===== config.mk =====
export PLATFORM = asap7
export DESIGN_NAME = mul_seq
export DESIGN_NICKNAME = d
export VERILOG_FILES = /design/src/rtl/mul_seq.sv
export SDC_FILE = /design/constraint.sdc
export NUM_CORES = 1
export LEC_CHECK = 0
export BUFFER_PORTS_ARGS = -buffer_cell BUFx2_ASAP7_75t_R
export CORE_MARGIN = 2
export CORE_UTILIZATION = 35
export CORNER = WC
export CTS_BUF_LIST = BUFx16f_ASAP7_75t_R
export DETAILED_ROUTE_END_ITERATION = 12
export RECOVER_POWER = 50
export SYNTH_ARGS = -nofsm -noshare
export SYNTH_HDL_FRONTEND = slang
export SYNTH_SLANG_ARGS = --single-unit

===== constraint.sdc =====
# times in ps, capacitances in fF
create_clock -name clk -period 840 [get_ports clk]
set_input_delay 252 -clock clk [delete_from_list [all_inputs] [get_ports clk]]
set_output_delay 252 -clock clk [all_outputs]
set_load 1 [all_outputs]

===== src/rtl/mul_seq.sv =====
`default_nettype none
// ============================================================================
//  Module      : mul_seq
//  Description : Sequential radix-2 shift-add multiplier for the MULT/MULTU
//                path. Produces a 2*WIDTH-bit product split into hi/lo,
//                one multiplier bit per clock, with a start/busy/done
//                handshake.
//  Ports       : clk          - rising-edge clock
//                reset        - synchronous, active-high reset
//                start        - request pulse, sampled only in IDLE
//                op           - 2'b10 unsigned, 2'b11 signed, others reserved
//                multiplicand - operand A
//                multiplier   - operand B
//                hi / lo      - registered upper / lower product halves
//                busy         - high whenever the state is not IDLE
//                done         - one-cycle pulse when hi/lo are newly updated
//  Revision    : 1.0 - initial release
// ============================================================================
module mul_seq #(
    parameter int WIDTH = 32
) (
    input  logic             clk,
    input  logic             reset,
    input  logic             start,
    input  logic [1:0]       op,
    input  logic [WIDTH-1:0] multiplicand,
    input  logic [WIDTH-1:0] multiplier,
    output logic [WIDTH-1:0] hi,
    output logic [WIDTH-1:0] lo,
    output logic             busy,
    output logic             done
);

    localparam int CNT_W = (WIDTH > 1) ? $clog2(WIDTH) : 1;
    localparam logic [CNT_W-1:0] c_LAST = CNT_W'(WIDTH - 1);
    localparam logic [CNT_W-1:0] c_ONE  = CNT_W'(1);

    typedef enum logic [1:0] {
        S_IDLE = 2'd0,
        S_RUN  = 2'd1,
        S_FIX  = 2'd2,
        S_DONE = 2'd3
    } state_t;

    state_t             r_state_q, w_state_d;
    logic [WIDTH-1:0]   r_mcand_q, w_mcand_d;
    logic [WIDTH-1:0]   r_mplier_q, w_mplier_d;
    logic [2*WIDTH-1:0] r_acc_q, w_acc_d;
    logic [CNT_W-1:0]   r_cnt_q, w_cnt_d;
    logic               r_neg_q, w_neg_d;
    logic [WIDTH-1:0]   r_hi_q, w_hi_d;
    logic [WIDTH-1:0]   r_lo_q, w_lo_d;

    logic               w_signed;
    logic [WIDTH-1:0]   w_abs_a;
    logic [WIDTH-1:0]   w_abs_b;
    logic [WIDTH:0]     w_sum;
    logic [2*WIDTH-1:0] w_fixed;

    // Signed operands are reduced to magnitudes; the most-negative value
    // negates to itself, which read as unsigned is exactly its magnitude.
    assign w_signed = op[0];
    assign w_abs_a  = (w_signed && multiplicand[WIDTH-1]) ? (-multiplicand) : multiplicand;
    assign w_abs_b  = (w_signed && multiplier[WIDTH-1])   ? (-multiplier)   : multiplier;

    // Partial-sum adder keeps the carry so the upper half never overflows.
    assign w_sum   = {1'b0, r_acc_q[2*WIDTH-1:WIDTH]}
                   + {1'b0, (r_mplier_q[0] ? r_mcand_q : {WIDTH{1'b0}})};
    assign w_fixed = r_neg_q ? (-r_acc_q) : r_acc_q;

    always_comb begin
        w_state_d  = r_state_q;
        w_mcand_d  = r_mcand_q;
        w_mplier_d = r_mplier_q;
        w_acc_d    = r_acc_q;
        w_cnt_d    = r_cnt_q;
        w_neg_d    = r_neg_q;
        w_hi_d     = r_hi_q;
        w_lo_d     = r_lo_q;

        case (r_state_q)
            S_IDLE: begin
                if (start && op[1]) begin
                    w_mcand_d  = w_abs_a;
                    w_mplier_d = w_abs_b;
                    w_neg_d    = w_signed & (multiplicand[WIDTH-1] ^ multiplier[WIDTH-1]);
                    w_acc_d    = '0;
                    w_cnt_d    = '0;
                    w_state_d  = S_RUN;
                end
            end
            S_RUN: begin
                // {carry, upper sum, lower half} shifted right by one.
                w_acc_d    = {w_sum, r_acc_q[WIDTH-1:1]};
                w_mplier_d = r_mplier_q >> 1;
                w_cnt_d    = r_cnt_q + c_ONE;
                if (r_cnt_q == c_LAST) begin
                    w_state_d = S_FIX;
                end
            end
            S_FIX: begin
                w_hi_d    = w_fixed[2*WIDTH-1:WIDTH];
                w_lo_d    = w_fixed[WIDTH-1:0];
                w_state_d = S_DONE;
            end
            S_DONE: begin
                w_state_d = S_IDLE;
            end
            default: begin
                w_state_d = S_IDLE;
            end
        endcase
    end

    always_ff @(posedge clk) begin
        if (reset) begin
            r_state_q  <= S_IDLE;
            r_mcand_q  <= '0;
            r_mplier_q <= '0;
            r_acc_q    <= '0;
            r_cnt_q    <= '0;
            r_neg_q    <= 1'b0;
            r_hi_q     <= '0;
            r_lo_q     <= '0;
        end else begin
            r_state_q  <= w_state_d;
            r_mcand_q  <= w_mcand_d;
            r_mplier_q <= w_mplier_d;
            r_acc_q    <= w_acc_d;
            r_cnt_q    <= w_cnt_d;
            r_neg_q    <= w_neg_d;
            r_hi_q     <= w_hi_d;
            r_lo_q     <= w_lo_d;
        end
    end

    assign hi   = r_hi_q;
    assign lo   = r_lo_q;
    assign busy = (r_state_q != S_IDLE);
    assign done = (r_state_q == S_DONE);

endmodule
`default_nettype wire


==> results of run 1 <==
logic make-up (layout without fill, tap and decap cells):
family | after synthesis | count (layout)
buffers and inverters | 343 | 310
AND/OR/NAND/NOR | 485 | 485
flip-flops | 200 | 200
adder cells (fa/ha/maj) | 13 | 13
XOR/XNOR | 164 | 164
AO/OA/AOI/OAI | 536 | 536
cell type report:
class	instances	area [sq um]	share of cell area (%)
well taps	182	5.31	2.38
repair buffers	160	11.9	5.35
flip-flops and latches	200	58.4	26.1
multi-input cells	1198	135	60.2
clock buffers	20	6.42	2.87
clock inverters	12	1.62	0.724
inverters	118	5.21	2.33
layout by cell type (no fill, tap or decap), types with 6 or more instances in the layout:
cell type	synthesis	final
AND3x1	74	74
NAND2x1	66	66
AO31x2	11	11
OA211x2	80	80
AO32x1	40	40
AND4x1	40	40
XOR2x2	66	66
AND2x2	122	122
NOR2x1	54	54
OAI22x1	73	73
AOI211x1	11	11
DFFHQNx1	200	197
BUFx2	220	151
OA21x2	66	66
BUFx3	4	6
XNOR2x2	96	96
AO221x1	10	10
AOI21x1	28	28
OAI21x1	32	32
OR4x1	8	8
AO21x1	164	164
OR2x2	35	35
OR3x1	66	66
OA22x2	6	6
INVx1	118	119
BUFx16f	0	20
AND5x1	8	9
MAJx2	12	12
where the power goes:
part,switching [uW],internal (uW),total (uW)
Combinational,76.0,66.2,145
Clock,93.7,133,227
Sequential,14.9,249,265
stage by stage:
stage,util (%),cell area (sq um),hold slack [ps]
2_1_floorplan,-,215,78.8
3_3_place_gp,35.6,216,87.8
3_5_place_dp,35.6,216,87.4
4_1_cts,36.9,224,88.2
5_1_grt,36.8,223,91.7
6_report,36.8,223,88.7
worst paths after layout:
path / start / end / slack [ps]
min: r_mplier_q[25] / r_mplier_q[25] / 89
min reg2reg: r_mplier_q[25] / r_mplier_q[25] / 89
max: multiplicand[3] / r_mcand_q[28] / 129
max reg2reg: r_mplier_q[0] / r_acc_q[55] / 140
layer usage:
metal  GRT usage, %  share of wire [%]  vias to the layer above  wire length (microns)
M6                0                  0                        0                      0
M2             16.4                 42                     8461                   2060
M3             13.9                 48                      704                   2370
M5             1.92                3.3                        2                    161
M4             1.73                7.0                      119                    343
M1                -                  -                     5925                      -
M7                0                  0                        -                      0
state kept, by name (all words and copies together) (netlist names):
signal	flops
hi	32
lo	32
r_acc_q	64
r_cnt_q	5
r_mcand_q	32
r_mplier_q	32
r_neg_q	1
r_state_q	2
worst register-to-register path: cells and delay by family, from the launching register on:
kind,cells,stage delay [ps]
compound gates,3,144
simple gates,6,310
flops,1,116
buf+inv,1,21
fa+ha+maj,1,84
==> results.json, run 1 <==
{
  "hold_depth": 1,
  "dp_hpwl_microns": 3740,
  "hp-class": "flip-flop to flip-flop",
  "place_inst": 1858,
  "io_buffers": 134,
  "synth_fa_ha_area_share_pct": 0.829,
  "cp-end-kind": "flip-flop",
  "p_leak_uw": 3.19,
  "cts_root_buf": "BUFx16f",
  "synth_largest_area_cell": "DFFHQNx1",
  "diodes": 0,
  "critical-path-max-stage-delay_ps": 98,
  "die_w_microns": 28.8,
  "ios": 135,
  "critPathTopFamily": "simple AND/OR/NAND/NOR gates",
  "path_cells": "BUFx2 > OR5x2 > OR4x2 > OR4x2 > OR2x6 > OR3x1 > OA21x2 > XOR2x1 > OA211x2",
  "required_ps": 914,
  "drcViolationCount": 0,
  "ant_nets": 0,
  "period_share_pct": 84.6,
  "cts_num_sinks": 200,
  "yosys-top-cells-count": "220 x BUFx2, 200 x DFFHQNx1, 164 x AO21x1",
  "yosysSeqAreaShare_pct": 27.2,
  "p_per_area_mw_per_mm2": 2850,
  "grt_max_degree": 80,
  "dieArea_sq_um": 827,
  "start_util_pct": 35.4,
  "cts_buffer_depth": 2,
  "htree_levels": 4,
  "finalPower_uw": 636,
  "path_buf_inv": 1,
  "finalSetupViolations": 0,
  "clk_latency_ps": 93,
  "synthArstFlopShare_pct": 0,
  "fin_cells": 1890,
  "clock-skew-final_ps": 15.5,
  "routabilityCongestion": 0.573,
  "finalWorstSetupSlack_ps": 129,
  "start_kind": "input port",
  "cts_tree": "built",
  "fillers": 2872,
  "cp_common_cell": "OR4x2",
  "synth_fp_nets": 1811,
  "netlist_area_sq_um": 215,
  "area_delta_synth_final_pct": 4.05,
  "cts_resized": 0,
  "slew_violations": 120,
  "grt-ovfl-total": 0,
  "track_usage_pct": 7.01,
  "syn_avg_cell_area_sq_um": 0.123,
  "routed_via_density": 8.05,
  "grt_pass1_wl_microns": 7510,
  "grt_pass1_vias": 13600,
  "synth-xor-area-share_pct": 12.3,
  "core_area_sq_um": 606,
  "routedWlPerCell_microns": 2.61,
  "synth_comb_area_leader": "compound AO/OA/AOI/OAI gates",
  "post-cts-setup-buffer-count": 0,
  "ys_seq_elements": 200,
  "drtIter0Drc": 360,
  "synthDominantCellAreaShare_pct": 27.2,
  "relSlewSlack_pct": -29.2,
  "syn_inst": 1741,
  "drtPass1Iterations": 4,
  "dpl_worst_slack_ps": 43.0,
  "rsz0062_at_grt": "no",
  "synth_most_common_cell": "BUFx2",
  "cp.arrival_ps": 784,
  "ys_types": 45,
  "worst-path-stages": 9,
  "timing.fmax_mhz": 1410,
  "tightest_slew_ps": 414,
  "netlist_top_cells_area": "DFFHQNx1 27%, BUFx2 7.5%, XNOR2x2 7.2%, AO21x1 6.7%, AND2x2 5.0%",
  "crit_slowest_cell": "OR5x2",
  "path_max_fanout": 7,
  "crit_type": "input port to flip-flop",
  "die_h_microns": 28.8,
  "drive_above_1_share_pct": 41.2,
  "ys.flop_type": "DFFHQNx1",
  "tns_ps": 0,
  "violations": "slew limit",
  "clkTransAtPathRegs_ps": 20,
  "final.min_clock_period_ps": 711,
  "final_nets": 1765,
  "cts_hold_buf": 0,
  "reg2reg_depth": 11,
  "synth_compound_area_share_pct": 29.1,
  "routed_wl_microns": 4930,
  "status": "finished, violations left",
  "ir_worst_vdd_mv": 1.84,
  "rows": 91,
  "synthSimpleGateAreaFrac_pct": 20.5,
  "numCtsBuffers": 17,
  "maxCapViolCount": 0,
  "yosysWarnings": 1,
  "vias": 15200,
  "finalHoldViolCount": 0
}
(Power assumes the default switching activity.)
==> run 2, diff against run 1 <==
clock period = 677 ps   (was 840 ps; I/O delays follow)
==> run 2 against run 1 <==
Compared with the run above: the run still ends with slew limit unresolved; clock skew fell by 6.9 ps; global-route usage rose by 0.14 points; sequential share of layout area fell by 0.72 points; count of clock-buffer cells in the layout fell by 1; first-iteration DRC count fell by 6.7%; critical path depth rose by 2; cell count rose by 3.7%; power rose by 25%; final area rose by 2.7%; register-to-register slack got worse by 110 ps; sequential power rose by 23%; largest cell class unchanged.
==> results.json, run 2 (same netlist as run 1, synthesis figures left out) <==
{
  "status": "finished, violations left",
  "violations": "slew limit",
  "finalHoldViolCount": 0,
  "largest_reg_flops": 64,
  "ff2ff_setup_slack_ps": 32,
  "timing.fmax_mhz": 1550,
  "finalPower_uw": 798,
  "drcViolationCount": 0,
  "routedWlPerCell_microns": 2.54,
  "drtPass1Iterations": 4,
  "cts_num_sinks": 200,
  "tightest_slew_ps": 521,
  "p_leak_uw": 3.29,
  "clock-skew-final_ps": 8.55,
  "reg2reg_depth": 11,
  "path_max_fanout": 6,
  "drtIter0Drc": 336,
  "regMostFlops": "r_acc_q",
  "routabilityCongestion": 0.590,
  "post-cts-setup-buffer-count": 0,
  "p_per_area_mw_per_mm2": 3480,
  "cts_root_buf": "BUFx16f",
  "finalSetupViolations": 0,
  "final.min_clock_period_ps": 645,
  "crit_type": "flip-flop to flip-flop",
  "diodes": 0,
  "timing.hold.ws_ps": 82.4,
  "dp_hpwl_microns": 3920,
  "grt-ovfl-total": 0,
  "grt_max_degree": 67,
  "r2r_end": "r_acc_q[55]",
  "cts_tree": "built",
  "period_share_pct": 95.3,
  "die_h_microns": 28.8,
  "cp-end-kind": "flip-flop",
  "cts_hold_buf": 0,
  "ir_worst_vdd_mv": 2.22,
  "slew_violations": 47,
  "start_util_pct": 35.4,
  "clkTransAtPathRegs_ps": 22,
  "track_usage_pct": 7.15,
  "dieArea_sq_um": 827,
  "relSlewSlack_pct": -63.0,
  "die_w_microns": 28.8,
  "grt_pass1_vias": 14000,
  "cp.arrival_ps": 710,
  "ant_nets": 0,
  "fin_cells": 1959,
  "io_buffers": 134,
  "rsz0062_at_grt": "no",
  "final_nets": 1834,
  "required_ps": 742,
  "crit_start": "r_mplier_q[0]",
  "core_area_sq_um": 606,
  "routed_wl_microns": 4970,
  "start_kind": "flip-flop",
  "cts_buffer_depth": 2,
  "numCtsBuffers": 17,
  "cts_resized": 0,
  "drive_above_1_share_pct": 43.4,
  "finish.utilization_pct": 37.9,
  "mostFrequentLayoutCell": "BUFx2",
  "r2r-start": "r_mplier_q[0]",
  "maxCapViolCount": 0,
  "rows": 91,
  "final_cell_mix": "219 x BUFx2, 199 x DFFHQNx1, 164 x AO21x1, 122 x AND2x2, 118 x INVx1",
  "clk_latency_ps": 88,
  "htree_levels": 4,
  "tns_ps": 0,
  "hp-class": "flip-flop to flip-flop",
  "routed_via_density": 7.83,
  "place_inst": 1927,
  "vias": 15300,
  "ios": 135,
  "endpoint": "r_acc_q[55]",
  "grt_pass1_wl_microns": 7640,
  "area_delta_synth_final_pct": 6.91
}
-- run 2: worst min-delay path by stage --
| stage | from | endpoint | slack, ps | cells after the start |
|---|---|---|---|---|
| 4_1_cts | r_mplier_q[25] | r_mplier_q[25] | 82 | 1 |
| 2_1_floorplan | r_mplier_q[25] | r_mplier_q[25] | 79 | 1 |
| 5_1_grt | r_mplier_q[25] | r_mplier_q[25] | 85 | 1 |
| 3_5_place_dp | r_mplier_q[25] | r_mplier_q[25] | 81 | 1 |
| 6_report | r_mplier_q[25] | r_mplier_q[25] | 82 | 1 |
| 3_3_place_gp | r_mplier_q[25] | r_mplier_q[25] | 82 | 1 |
-- run 2: where the power goes --
part           internal [uW]  switching (uW)
Clock                    161             125
Combinational           85.8            96.2
Sequential               309            17.2
-- run 2: area by class of cell --
cell class              count  area (sq um)
well taps                 182          5.31
multi-input cells        1198           135
inverters                 118          5.19
fillers                  2984           377
flip-flops and latches    200          58.3
clock inverters            13          2.89
clock buffers              19          6.09
repair buffers            229          17.2
-- run 2: worst max-delay path, cell delays in order, from the launching register on --
cell	delay, ps
DFFHQNx3	103
OR2x2	40
INVx1	19
FAx1	81
AOI221x1	42
AO221x1	63
AND5x1	44
OA31x2	42
OR3x1	64
OR4x1	70
NAND3x1	21
OA21x2	35
-- run 2: metrics by stage --
step                worst slack (ps)  instance area [sq um]
global placement               -30.1                    221
CTS                             31.2                    230
finish                          31.5                    230
detailed placement             -33.9                    221
floorplan                      -33.1                    215
global route                    7.57                    230
-- run 2: per-layer routing --
layer	vias up	track usage [%]	wire (microns)
M1	6063	-	-
M2	8449	17.1	2140
M3	736	13.6	2280
M4	99	2.18	398
M5	0	1.93	150
M6	0	0	0
M7	-	0	0
==> run 3, diff against run 2 <==
clock period = 660 ps   (was 677 ps; I/O delays follow)
==> run 3 against run 2 <==
Compared with the run above: the flow now finishes without violations; cell count grew 0.92%; non-clock buffer count rose by 18; worst setup slack got worse by 15 ps; count of clock-buffer cells in the layout is 1 lower; register-to-register slack worse by 15 ps; flip-flop and latch count unchanged.
==> results.json, run 3 (same netlist as run 1, synthesis figures left out) <==
{
  "status": "completed",
  "grt-ovfl-total": 0,
  "routed_via_density": 7.81,
  "period_share_pct": 97.4,
  "drive_above_1_share_pct": 44.2,
  "cts_hold_buf": 0,
  "cp-end-kind": "flip-flop",
  "htree_levels": 4,
  "core_area_sq_um": 606,
  "regMostFlops": "r_acc_q",
  "path_max_fanout": 28,
  "mostFrequentLayoutCell": "BUFx2",
  "p_int_uw": 566,
  "routed_wl_microns": 5000,
  "ant_nets": 0,
  "die_h_microns": 28.8,
  "required_ps": 719,
  "cp.arrival_ps": 702,
  "track_usage_pct": 7.20,
  "tightest_slew_ps": 315,
  "grt_pass1_wl_microns": 7580,
  "clk_latency_ps": 92,
  "cts_root_buf": "BUFx16f",
  "finish.utilization_pct": 38.2,
  "dp_hpwl_microns": 3910,
  "maxCapViolCount": 0,
  "critical-path-max-stage-delay_ps": 115,
  "final_cell_mix": "230 x BUFx2, 197 x DFFHQNx1, 164 x AO21x1, 122 x AND2x2, 117 x INVx1",
  "switching_share_pct": 30.5,
  "io_buffers": 134,
  "final_nets": 1852,
  "grt_pass1_vias": 13700,
  "p_sw_uw": 250,
  "area_delta_synth_final_pct": 7.91,
  "hold_start": "r_mplier_q[25]",
  "start_util_pct": 35.4,
  "finalHoldViolCount": 0,
  "die_w_microns": 28.8,
  "timing.fmax_mhz": 1550,
  "start_kind": "flip-flop",
  "finalSetupViolations": 0,
  "rsz0062_at_grt": "no",
  "cts_buffer_depth": 2,
  "final.min_clock_period_ps": 643,
  "slew_violations": 0,
  "routedWlPerCell_microns": 2.53,
  "path_cells": "BUFx6f > BUFx4f > OR3x1 > AND2x2 > AO32x1 > AO21x1 > AO221x1 > AO221x1 > XNOR2x2 > OAI22x1",
  "clkPwrFrac_pct": 36.0,
  "relSlewSlack_pct": 1.68,
  "grt_max_degree": 60,
  "ios": 135,
  "drtIter0Drc": 369,
  "crit_start": "r_mplier_q[0]",
  "drtPass1Iterations": 4,
  "p_per_area_mw_per_mm2": 3540,
  "r2r-start": "r_mplier_q[0]",
  "drcViolationCount": 0,
  "tns_ps": 0,
  "finalPower_uw": 819,
  "cts_tree": "built",
  "vias": 15400,
  "clock-skew-final_ps": 10.5,
  "crit_slowest_cell": "DFFHQNx3",
  "p_leak_uw": 3.33,
  "cp_common_cell": "AO221x1",
  "hp-class": "flip-flop to flip-flop",
  "rows": 91,
  "diodes": 0,
  "cts_num_sinks": 200,
  "seq_power_share_pct": 40.9,
  "largest_reg_flops": 64,
  "ir_worst_vdd_mv": 2.53,
  "routabilityCongestion": 0.596,
  "numCtsBuffers": 17,
  "p_comb_share_pct": 23.1,
  "crit_type": "flip-flop to flip-flop",
  "dieArea_sq_um": 827,
  "clkTransAtPathRegs_ps": 21
}
## run 3: cell count changes in the layout (fill, tap and decap cells not counted), moves of 2 or more
| cell | delta |
|---|---|
| INVx2 | -2 |
| AND5x2 | +2 |
| AND5x1 | -2 |
| BUFx2 | +11 |
| BUFx6f | +2 |
| CKINVDCx6p67 | +2 |
| BUFx3 | +3 |
| DFFHQNx1 | -2 |
## run 3: cell type report
class | count | area, sq um
clock buffers | 18 | 5.77
flip-flops and latches | 200 | 58.4
fillers | 2856 | 375
repair buffers | 247 | 18.8
clock inverters | 14 | 3.35
well taps | 182 | 5.31
multi-input cells | 1198 | 135
inverters | 118 | 5.21
## run 3: layer usage
| layer | wire length (microns) | GRT usage (%) |
|---|---|---|
| M6 | 3 | 0 |
| M4 | 489 | 2.89 |
| M2 | 2100 | 17.2 |
| M5 | 150 | 1.85 |
| M3 | 2260 | 13.2 |
| M7 | 0 | 0 |
## run 3: worst paths after layout
| path | endpoint | slack [ps] | cells after the start |
|---|---|---|---|
| worst max-delay path | r_acc_q[56] | 17 | 10 |
| worst min-delay path | r_mplier_q[25] | 84 | 1 |
| worst max register to register | r_acc_q[56] | 17 | 10 |
| worst min register to register | r_mplier_q[25] | 84 | 1 |
## run 3: through the flow
step / cells / setup WS [ps] / area, sq um / hold slack (ps)
floorplan: 1741 / -50.1 / 215 / 78.8
global placement: 1942 / -37.8 / 222 / 83.0
detailed placement: 1942 / -37.9 / 222 / 83.7
CTS: 1974 / 15.8 / 231 / 84.3
global route: 1977 / 0.321 / 232 / 87.1
finish: 1977 / 16.9 / 232 / 84.0
## run 3: what timing repair did
item                       in CTS  in global routing
setup buffers                   0                  3
setup endpoints to repair       0                 10
gates resized for setup         0                  2
## run 3: critical path, delay by kind of cell, from the launching register on
family,cells,cell delay [ps]
and+or+nand+nor,2,92
AOI/OAI and AO/OA,5,236
DFF,1,115
buffers and inverters,2,116
xor gates and xnor gates,1,43
## run 3: power groups by stage
stage | logic, uW | registers, uW | clock network (uW)
global route | 201 | 336 | 309
floorplan | 171 | 337 | 0
global placement | 191 | 344 | 0
finish | 190 | 335 | 295
detailed placement | 192 | 344 | 0
CTS | 192 | 335 | 299
